### config.mk
export PLATFORM = ihp-sg13g2
export DESIGN_NAME = flag_branch_unit
export DESIGN_NICKNAME = d
export VERILOG_FILES = /design/src/rtl/flag_branch_unit.sv
export SDC_FILE = /design/constraint.sdc
export NUM_CORES = 1
export LEC_CHECK = 0
export ABC_CLOCK_PERIOD_IN_PS = 3330
export BUFFER_PORTS_ARGS = -buffer_cell sg13g2_buf_2
export CORE_ASPECT_RATIO = 1.75
export CORE_UTILIZATION = 54
export DETAILED_ROUTE_END_ITERATION = 12
export GPL_TIMING_DRIVEN = 1
export MAX_ROUTING_LAYER = Metal4
export PLACE_DENSITY_LB_ADDON = 0.3
export SETUP_SLACK_MARGIN = 0.5
export SYNTH_ARGS = -nofsm -noshare
export SYNTH_HDL_FRONTEND = slang
export SYNTH_SLANG_ARGS = --single-unit
### constraint.sdc
create_clock -name clk -period 3.33 [get_ports clk]
set_clock_uncertainty 0.1 [all_clocks]
set_input_delay 0.666 -clock clk [delete_from_list [all_inputs] [get_ports clk]]
set_output_delay 0.666 -clock clk [all_outputs]
set_load 0.005 [all_outputs]
### src/rtl/flag_branch_unit.sv
// flag_branch_unit
// Flag register (N/Z/V) with EX-stage bypass, branch condition resolution,
// B/BR target generation, fetch PC register, flush generation and the halt
// drain FSM. Sits between decode (branch request) and fetch (PC).
// Optional feature: define BRANCH_STATS_EN to build the saturating
// branch/taken statistics counters; otherwise br_cnt/taken_cnt read 0.
module flag_branch_unit #(
  parameter int                ADDR_W    = 16,
  parameter int                OFF_W     = 9,
  parameter logic [ADDR_W-1:0] RESET_PC  = '0,
  parameter int                DRAIN_CYC = 4,
  parameter int                STAT_W    = 16
) (
  input  logic              clk,
  input  logic              rst_n,
  input  logic              stall,
  input  logic              set_n,
  input  logic              set_z,
  input  logic              set_v,
  input  logic              n_in,
  input  logic              z_in,
  input  logic              v_in,
  input  logic              br_valid,
  input  logic              br_reg,
  input  logic [2:0]        ccc,
  input  logic [ADDR_W-1:0] pc_plus2,
  input  logic [OFF_W-1:0]  offset,
  input  logic [ADDR_W-1:0] reg_target,
  input  logic              halt_req,
  output logic [ADDR_W-1:0] pc,
  output logic              flush,
  output logic [2:0]        flags,
  output logic              halted,
  output logic [STAT_W-1:0] br_cnt,
  output logic [STAT_W-1:0] taken_cnt
);

  localparam logic [1:0] S_RUN    = 2'd0;
  localparam logic [1:0] S_DRAIN  = 2'd1;
  localparam logic [1:0] S_HALTED = 2'd2;

  // Drain counter holds DRAIN_CYC-1 down to 0; keep at least one bit wide.
  localparam int                CNT_W      = (DRAIN_CYC > 1) ? $clog2(DRAIN_CYC) : 1;
  localparam logic [CNT_W-1:0]  DRAIN_LOAD = (DRAIN_CYC > 0) ? CNT_W'(DRAIN_CYC - 1) : '0;

  logic [ADDR_W-1:0] pc_q, pc_d;
  logic [2:0]        flags_q, flags_d;
  logic [1:0]        state_q, state_d;
  logic [CNT_W-1:0]  cnt_q, cnt_d;
  logic              halted_q;

  logic [2:0]        set_vec, in_vec;
  logic              n_eff, z_eff, v_eff;
  logic              cond;
  logic              run;
  logic              taken;
  logic [ADDR_W-1:0] off_sext;
  logic [ADDR_W-1:0] b_target;
  logic [ADDR_W-1:0] target;

  // Next flag value doubles as the bypassed flag seen by the condition check:
  // a flag being written this cycle is taken straight from the EX ALU.
  assign set_vec = {set_n, set_z, set_v};
  assign in_vec  = {n_in, z_in, v_in};

  generate
    for (genvar gi = 0; gi < 3; gi++) begin : g_flag
      assign flags_d[gi] = set_vec[gi] ? in_vec[gi] : flags_q[gi];
    end
  endgenerate

  assign n_eff = flags_d[2];
  assign z_eff = flags_d[1];
  assign v_eff = flags_d[0];

  // Condition code evaluation on the effective (bypassed) flags.
  always_comb begin
    cond = 1'b0;
    case (ccc)
      3'b000:  cond = ~z_eff;
      3'b001:  cond = z_eff;
      3'b010:  cond = ~z_eff & ~n_eff;
      3'b011:  cond = n_eff;
      3'b100:  cond = z_eff | ~n_eff;
      3'b101:  cond = n_eff | z_eff;
      3'b110:  cond = v_eff;
      default: cond = 1'b1;
    endcase
  end

  // Branch immediate is a halfword offset: sign-extend to PC width, then x2.
  generate
    if (OFF_W >= ADDR_W) begin : g_off_trunc
      assign off_sext = offset[ADDR_W-1:0];
    end else begin : g_off_sext
      assign off_sext = {{(ADDR_W - OFF_W){offset[OFF_W-1]}}, offset};
    end
  endgenerate

  assign b_target = pc_plus2 + {off_sext[ADDR_W-2:0], 1'b0};
  assign target   = br_reg ? reg_target : b_target;

  // A halt request wins over a branch in the same cycle; that branch is dropped.
  assign run   = (state_q == S_RUN);
  assign taken = br_valid & cond & ~halt_req & ~stall & run;
  assign flush = taken;

  // PC sequencing and the RUN -> DRAIN -> HALTED drain FSM.
  always_comb begin
    pc_d    = pc_q;
    state_d = state_q;
    cnt_d   = cnt_q;
    case (state_q)
      S_RUN: begin
        if (!stall) begin
          pc_d = taken ? target : pc_q + ADDR_W'(2);
          if (halt_req) begin
            if (DRAIN_CYC == 0) begin
              state_d = S_HALTED;
            end else begin
              state_d = S_DRAIN;
              cnt_d   = DRAIN_LOAD;
            end
          end
        end
      end
      S_DRAIN: begin
        // Drain keeps counting through stalls so the pipe empties on schedule.
        if (cnt_q == '0) begin
          state_d = S_HALTED;
        end else begin
          cnt_d = cnt_q - CNT_W'(1);
        end
      end
      S_HALTED: begin
        state_d = S_HALTED;
      end
      default: begin
        state_d = S_HALTED;
      end
    endcase
  end

  // State registers; flags update regardless of stall or FSM state.
  always_ff @(posedge clk or negedge rst_n) begin
    if (!rst_n) begin
      pc_q     <= RESET_PC;
      flags_q  <= 3'b000;
      state_q  <= S_RUN;
      cnt_q    <= '0;
      halted_q <= 1'b0;
    end else begin
      pc_q     <= pc_d;
      flags_q  <= flags_d;
      state_q  <= state_d;
      cnt_q    <= cnt_d;
      halted_q <= (state_d == S_HALTED);
    end
  end

  assign pc     = pc_q;
  assign flags  = flags_q;
  assign halted = halted_q;

`ifdef BRANCH_STATS_EN
  logic [STAT_W-1:0] br_cnt_q;
  logic [STAT_W-1:0] taken_cnt_q;
  logic              br_count_en;

  assign br_count_en = br_valid & ~stall & run & ~halt_req;

  // Saturating statistics counters for resolved and taken branches.
  always_ff @(posedge clk or negedge rst_n) begin
    if (!rst_n) begin
      br_cnt_q    <= '0;
      taken_cnt_q <= '0;
    end else begin
      if (br_count_en && (br_cnt_q != '1)) begin
        br_cnt_q <= br_cnt_q + STAT_W'(1);
      end
      if (taken && (taken_cnt_q != '1)) begin
        taken_cnt_q <= taken_cnt_q + STAT_W'(1);
      end
    end
  end

  assign br_cnt    = br_cnt_q;
  assign taken_cnt = taken_cnt_q;
`else
  assign br_cnt    = '0;
  assign taken_cnt = '0;
`endif

endmodule

==> impl_metrics.csv, run 1 <==
group,metric,value,unit
worst_setup_path,critical_path.startpoint,"stall",
sta,finalSetupViolations,0,
power_and_ir_drop,power.density_cell_area,134,nW/um^2
sta,fanout_violations,0,
worst_setup_path,regToRegEndpoint,"pc[2]$_DFFE_PN0P_",
floorplanning,die_y,149,um
power_and_ir_drop,total_leakage_power,164,nW
cts,number_of_sinks_handled_by_clock_tree_synthesis,23,
cts,cts.root.buffer_cell,"sg13g2_buf_4",
worst_setup_path,worst-r2r-cell-count,9,
cts,cts_setup_buffers,0,
floorplanning,design.die.area,14800,um^2
routing,routed_via_density,5.70,
placement,gp_congestion,0.692,
power_and_ir_drop,vdd_drop_max,0.00178,V
routing,remaining_drc_errors,0,
routing,wl_metal3,3.52,mm
cts,clkSlewWorstSetupHoldPaths,0.05,ns
worst_setup_path,timing.critical_path.from_type,"primary input",
worst_setup_path,timing.critical_path.required,2.56,ns
final_layout,ant_diodes,0,
sta,timing_max_transition_violations_final,0,
final_layout,nFillCells,396,
worst_setup_path,worstSetupPathType,"primary input to output port",
worst_setup_path,critical_path.endpoint,"flush",
final_layout,design.final.nets,456,
worst_setup_path,timing.critical_path.fanout_max,8,
final_layout,finish.cell_count_without_fillers,399,
final_layout,flow.area_growth_from_synthesis,18.7,%
global_routing,grt_usage,0.118,
final_layout,final-seq-area,1130,um^2
yosys,synth.yosys.seq_area_share,0.283,
floorplanning,floorplan.core_area,7050,um^2
routing,metal4_wirelength_from_detailed_routing,270,um
routing,drtPass1Iterations,4,
cts,clk_path_buf_depth,2,
yosys,synthDistinctLibCells,31,
global_routing,grt_pass1_wl,14.1,mm
cts,holdBufCountCts,0,
sta,timing.setup.tns,0,ns
final_layout,share_of_final_layout_standard_cells_stronger_than_drive_strength_1,0.213,
run,max_cap_violations,0,
placement,placed_cells,393,
floorplanning,start_util,0.564,
final_layout,final_core_util,0.670,
floorplanning,num_tap_cells,0,
final_layout,mostFrequentLayoutCells,"sg13g2_buf_2, sg13g2_o21ai_1, sg13g2_tielo, sg13g2_nand2_1",
cts,number_of_levels_the_h_tree_was_split_into,2,
worst_setup_path,timing.rr.start,"state_q[0]$_DFF_PN0_",
placement,place_worst_setup_slack,0.828,ns
cts,worstSkewPairLatency,0.19,ns
placement,hpwl,7.83,mm
yosys,post_synth.cell_area_avg,12.5,um^2
sta,timing.final.ws_setup,0.821,ns
floorplanning,die_w,99.9,um
worst_setup_path,timing.reg2reg.setup_slack,1.38,ns
routing,route.vias.total,2273,
global_routing,grt_start_max_net_pins,9,
final_layout,multi_input_area,2390,um^2
sta,hold_viol,0,
worst_setup_path,crit_path_end_kind,"output port",
min_path,worstHoldPathType,"flip-flop to flip-flop",
sta,fmaxAchievable,398,MHz
final_layout,final_common_cell,"sg13g2_buf_2",
yosys,synth.yosys.warnings,1,
global_routing,first_global_vias,2331,
global_routing,grt_antenna_before_repair,0,
cts,cts_made_buffers,5,
outcome,run_status,"complete, no violations",
yosys,postSynthRegisterBits,23,
sta,unrepaired_setup_endpoints_after_global_routing,"false",
global_routing,globalRouteOverflowTotal,0,
placement,port_buffers,76,
sta,relative_max_transition_margin,0.815,
routing,drt_wl_total,9.11,mm
routing,postRouteAntennaNets,0,
worst_setup_path,cp_data_arrival_time,1.74,ns
sta,worst_slew_pin_slew,0.465,ns
routing,metal2_wirelength,5.32,mm
yosys,post_synth_inst_count,317,
sta,layout_worst_path_cycle_share,0.754,
routing,drt_first_iter_violations,154,
routing,drt-wirelength-per-cell,22.8,um
yosys,syn_area,3980,um^2
yosys,dominantRegCellSynth,"sg13g2_dfrbpq_1",
sta,finalWorstPathRequiredPeriod,2.51,ns
floorplanning,top_level_ports,109,
cts,cts-resized-gates,0,
floorplanning,fp-row-count,29,
cts,tritoncts_clock_tree,"built",
cells by family (layout without fill, tap and decap cells):
kind of cell,after synthesis,count (layout),share of synthesized area
other,1,32,0.00183
XOR/XNOR,21,21,0.0767
flip-flops,23,23,0.283
AO/OA/AOI/OAI,80,80,0.209
buffers and inverters,62,113,0.114
multiplexers,11,11,0.0502
AND/OR/NAND/NOR,119,119,0.265
through the flow:
| step | total power, W | hold slack (ns) | instance area (um^2) |
|---|---|---|---|
| 5_1_grt | 0.000660 | 0.214 | 4720 |
| 3_3_place_gp | 0.000515 | 0.181 | 4640 |
| 3_5_place_dp | 0.000517 | 0.181 | 4640 |
| 2_1_floorplan | 0.000470 | 0.170 | 4200 |
| 4_1_cts | 0.000632 | 0.194 | 4720 |
| 6_report | 0.000632 | 0.197 | 4720 |
where the power goes:
group | switching, W | internal (W)
combinational | 0.0000671 | 0.0000654
sequential | 0.00000692 | 0.000376
clock | 0.0000599 | 0.0000563
total | 0.000134 | 0.000498
worst min path at each step:
stage	to	startpoint	cells after the start
floorplan	pc[0]$_DFFE_PN0P_	pc[0]$_DFFE_PN0P_	2
global placement	pc[0]$_DFFE_PN0P_	pc[0]$_DFFE_PN0P_	2
detailed placement	pc[0]$_DFFE_PN0P_	pc[0]$_DFFE_PN0P_	2
CTS	pc[0]$_DFFE_PN0P_	pc[0]$_DFFE_PN0P_	2
global route	pc[0]$_DFFE_PN0P_	pc[0]$_DFFE_PN0P_	2
finish	pc[0]$_DFFE_PN0P_	pc[0]$_DFFE_PN0P_	2
flip-flops by register name (all words and copies together), names as in the netlist:
register and flops:
pc 16, flags 3, cnt_q 2, halted 1
state_q 1
routing by layer:
metal | track usage | part of all wire
Metal4 | 0.00225 | 0.030
Metal5 | - | 0
Metal2 | 0.238 | 0.58
Metal3 | 0.113 | 0.39
cells in the mapped netlist, drive strengths merged, types with 2 or more instances:
library cell   n  area, um^2
nor2          23         167
nand4          5        54.4
o21ai         33         299
nor4           4        43.5
nand2         28         203
and3           4        50.8
and2           6        54.4
nand2b         7        63.5
nor3          12         109
xor2           6        87.1
a221oi         7         102
xnor2         15         218
dfrbpq        23        1130
inv           18         111
or3            2        25.4
a22oi         11         119
mux2          11         200
nand3b         6        76.2
nand3          9        81.6
a21oi         19         183
nor2b          5        45.4
buf           44         343
a21o          10         127
or2            7        65.3
layout make-up:
cell class	instances	area share
Clock buffer	5	0.0154
Clock inverter	1	0.00115
Inverter	18	0.0234
Multi-Input combinational cell	231	0.506
Sequential cell	23	0.239
Tie cell	32	0.0492
Timing Repair Buffer	89	0.166
critical path: stages:
cell and delay (ns):
sg13g2_buf_2 0.06, sg13g2_nor3_1 0.39, sg13g2_nand3b_1 0.16, sg13g2_a21o_1 0.20
sg13g2_inv_1 0.14, sg13g2_buf_2 0.12
Note: power is estimated with default switching activity, not from simulation.
==> run 2, diff against run 1 <==
Settings changed: ABC_CLOCK_PERIOD_IN_PS 3330 to 2600, CORE_UTILIZATION 54 to 50.
Clock period 3.33 ns to 2.6 ns, I/O delays scaled along.
==> impl_metrics.csv, run 2 (same netlist as run 1, synthesis figures left out) <==
group,metric,value,unit
outcome,run_status,"complete, no violations",
min_path,hold_depth,2,
global_routing,grt_usage,0.113,
worst_setup_path,worst-r2r-cell-count,8,
worst_setup_path,crit_path_end_kind,"output port",
final_layout,design.final.nets,463,
global_routing,globalRouteOverflowTotal,0,
routing,route.vias.total,2269,
final_layout,largest_register_ff_count,16,
routing,drtPass1Iterations,4,
sta,hold_viol,0,
cts,worstSkewPairLatency,0.19,ns
final_layout,mostFrequentLayoutCells,"sg13g2_buf_2, sg13g2_o21ai_1, sg13g2_tielo, sg13g2_nand2_1",
min_path,worstHoldPathType,"flip-flop to flip-flop",
sta,fanout_violations,0,
floorplanning,die_y,153,um
routing,postRouteAntennaNets,0,
power_and_ir_drop,power_frac_comb,0.210,
sta,relative_max_transition_margin,0.893,
floorplanning,die_w,102,um
floorplanning,num_tap_cells,0,
worst_setup_path,timing.critical_path.fanout_max,8,
cts,holdBufCountCts,0,
final_layout,flow.area_growth_from_synthesis,20.1,%
worst_setup_path,worstSetupPathType,"primary input to output port",
sta,worst_slew_pin_slew,0.268,ns
sta,fmaxAchievable,498,MHz
power_and_ir_drop,finalPower,0.000813,W
run,max_cap_violations,0,
global_routing,first_global_vias,2227,
power_and_ir_drop,p_seq_frac,0.604,
cts,number_of_sinks_handled_by_clock_tree_synthesis,23,
cts,clkSlewWorstSetupHoldPaths,0.04,ns
placement,hpwl,7.80,mm
worst_setup_path,timing.critical_path.required,1.98,ns
routing,drt_wl_total,9.14,mm
worst_setup_path,timing.critical_path.from_type,"primary input",
cts,tritoncts_clock_tree,"built",
global_routing,grt_pass1_wl,14.2,mm
worst_setup_path,cp_data_arrival_time,1.39,ns
sta,layout_worst_path_cycle_share,0.773,
final_layout,final_design_area_no_fill,4780,um^2
final_layout,share_of_final_layout_standard_cells_stronger_than_drive_strength_1,0.214,
cts,number_of_levels_the_h_tree_was_split_into,2,
floorplanning,top_level_ports,109,
cts,cts_made_buffers,5,
floorplanning,floorplan.core_area,7570,um^2
placement,post_dp_cell_area,4660,um^2
sta,finalWorstPathRequiredPeriod,2.01,ns
cts,clk_path_buf_depth,2,
power_and_ir_drop,p_clk_frac,0.187,
placement,gp_congestion,0.708,
power_and_ir_drop,power.share.switching,0.215,
sta,timing_max_transition_violations_final,0,
sta,timing.setup.tns,0,ns
global_routing,grt_start_max_net_pins,9,
global_routing,grt_antenna_before_repair,0,
power_and_ir_drop,total_leakage_power,191,nW
final_layout,ant_diodes,0,
routing,remaining_drc_errors,0,
floorplanning,start_util,0.526,
sta,unrepaired_setup_endpoints_after_global_routing,"false",
cts,cts.root.buffer_cell,"sg13g2_buf_4",
routing,drt-wirelength-per-cell,22.5,um
power_and_ir_drop,power.net_switching,0.000174,W
floorplanning,fp-row-count,30,
final_layout,final_common_cell,"sg13g2_buf_2",
routing,routed_via_density,5.59,
placement,port_buffers,76,
floorplanning,design.die.area,15700,um^2
power_and_ir_drop,vdd_drop_max,0.00355,V
sta,finalSetupViolations,0,
power_and_ir_drop,power.density_cell_area,170,nW/um^2
routing,drt_first_iter_violations,174,
power_and_ir_drop,cell_internal_pwr,0.000639,W
run 2: changes by cell type in the layout (fill, tap and decap cells not counted), sizes merged:
cell  previous run  this run
buf             94       101
run 2: routing by layer:
metal / part of all wire / GRT usage / wire length [um] / vias to the layer above
Metal1: - / - / - / 1235
Metal2: 0.57 / 0.234 / 5190 / 986
Metal3: 0.40 / 0.108 / 3650 / 48
Metal4: 0.033 / 0 / 297 / 0
Metal5: 0 / - / 0 / -
run 2: area by class of cell:
class,instances,area (um^2)
tie,32,232
timing repair buffer,96,835
clock inverter,1,5.44
inverter,18,112
clock buffer,5,72.6
sequential,23,1130
multi-input combinational,231,2390
fill,444,2790
run 2: per-stage QoR:
stage	hold WS (ns)	setup WS, ns	utilization	cells
2_1_floorplan	0.170	0.537	-	348
3_3_place_gp	0.181	0.439	0.616	395
3_5_place_dp	0.204	0.399	0.616	395
4_1_cts	0.216	0.502	0.626	401
5_1_grt	0.243	0.508	0.631	406
6_report	0.217	0.591	0.631	406
run 2: power groups by stage:
| stage | combinational, W | sequential (W) | clock, W |
|---|---|---|---|
| final | 0.000170 | 0.000491 | 0.000152 |
| after global routing | 0.000190 | 0.000492 | 0.000172 |
| after CTS | 0.000168 | 0.000491 | 0.000155 |
| after detailed placement | 0.000167 | 0.000496 | 0 |
| after global placement | 0.000164 | 0.000496 | 0 |
| after floorplan | 0.000107 | 0.000495 | 0 |
run 2: critical path: stages:
cell             delay (ns)
sg13g2_buf_2           0.06
sg13g2_mux2_1          0.17
sg13g2_nor2_1          0.08
sg13g2_nand3b_1        0.09
sg13g2_nand4_1         0.11
sg13g2_a21o_2          0.17
sg13g2_inv_2           0.08
sg13g2_buf_2           0.11
run 2: path summary, 6_finish.rpt:
kind                                        start                    to  slack [ns]
max in group asynchronous                   rst_n  cnt_q[1]$_DFFE_PN0P_        1.48
worst min-delay path            pc[0]$_DFFE_PN0P_     pc[0]$_DFFE_PN0P_        0.22
worst min register to register  pc[0]$_DFFE_PN0P_     pc[0]$_DFFE_PN0P_        0.22
min in group asynchronous                   rst_n     pc[2]$_DFFE_PN0P_        0.44
worst max-delay path                        set_n                 flush        0.59
worst max register to register  pc[1]$_DFFE_PN0P_    pc[15]$_DFFE_PN0P_        0.81
run 2: timing repair:
item                                    4_1_cts  5_1_grt
pin swaps                                     0        1
endpoints found under the setup margin        1        4
hold endpoints to repair                      0        0
setup buffers                                 0        5
resized for setup                             1        1
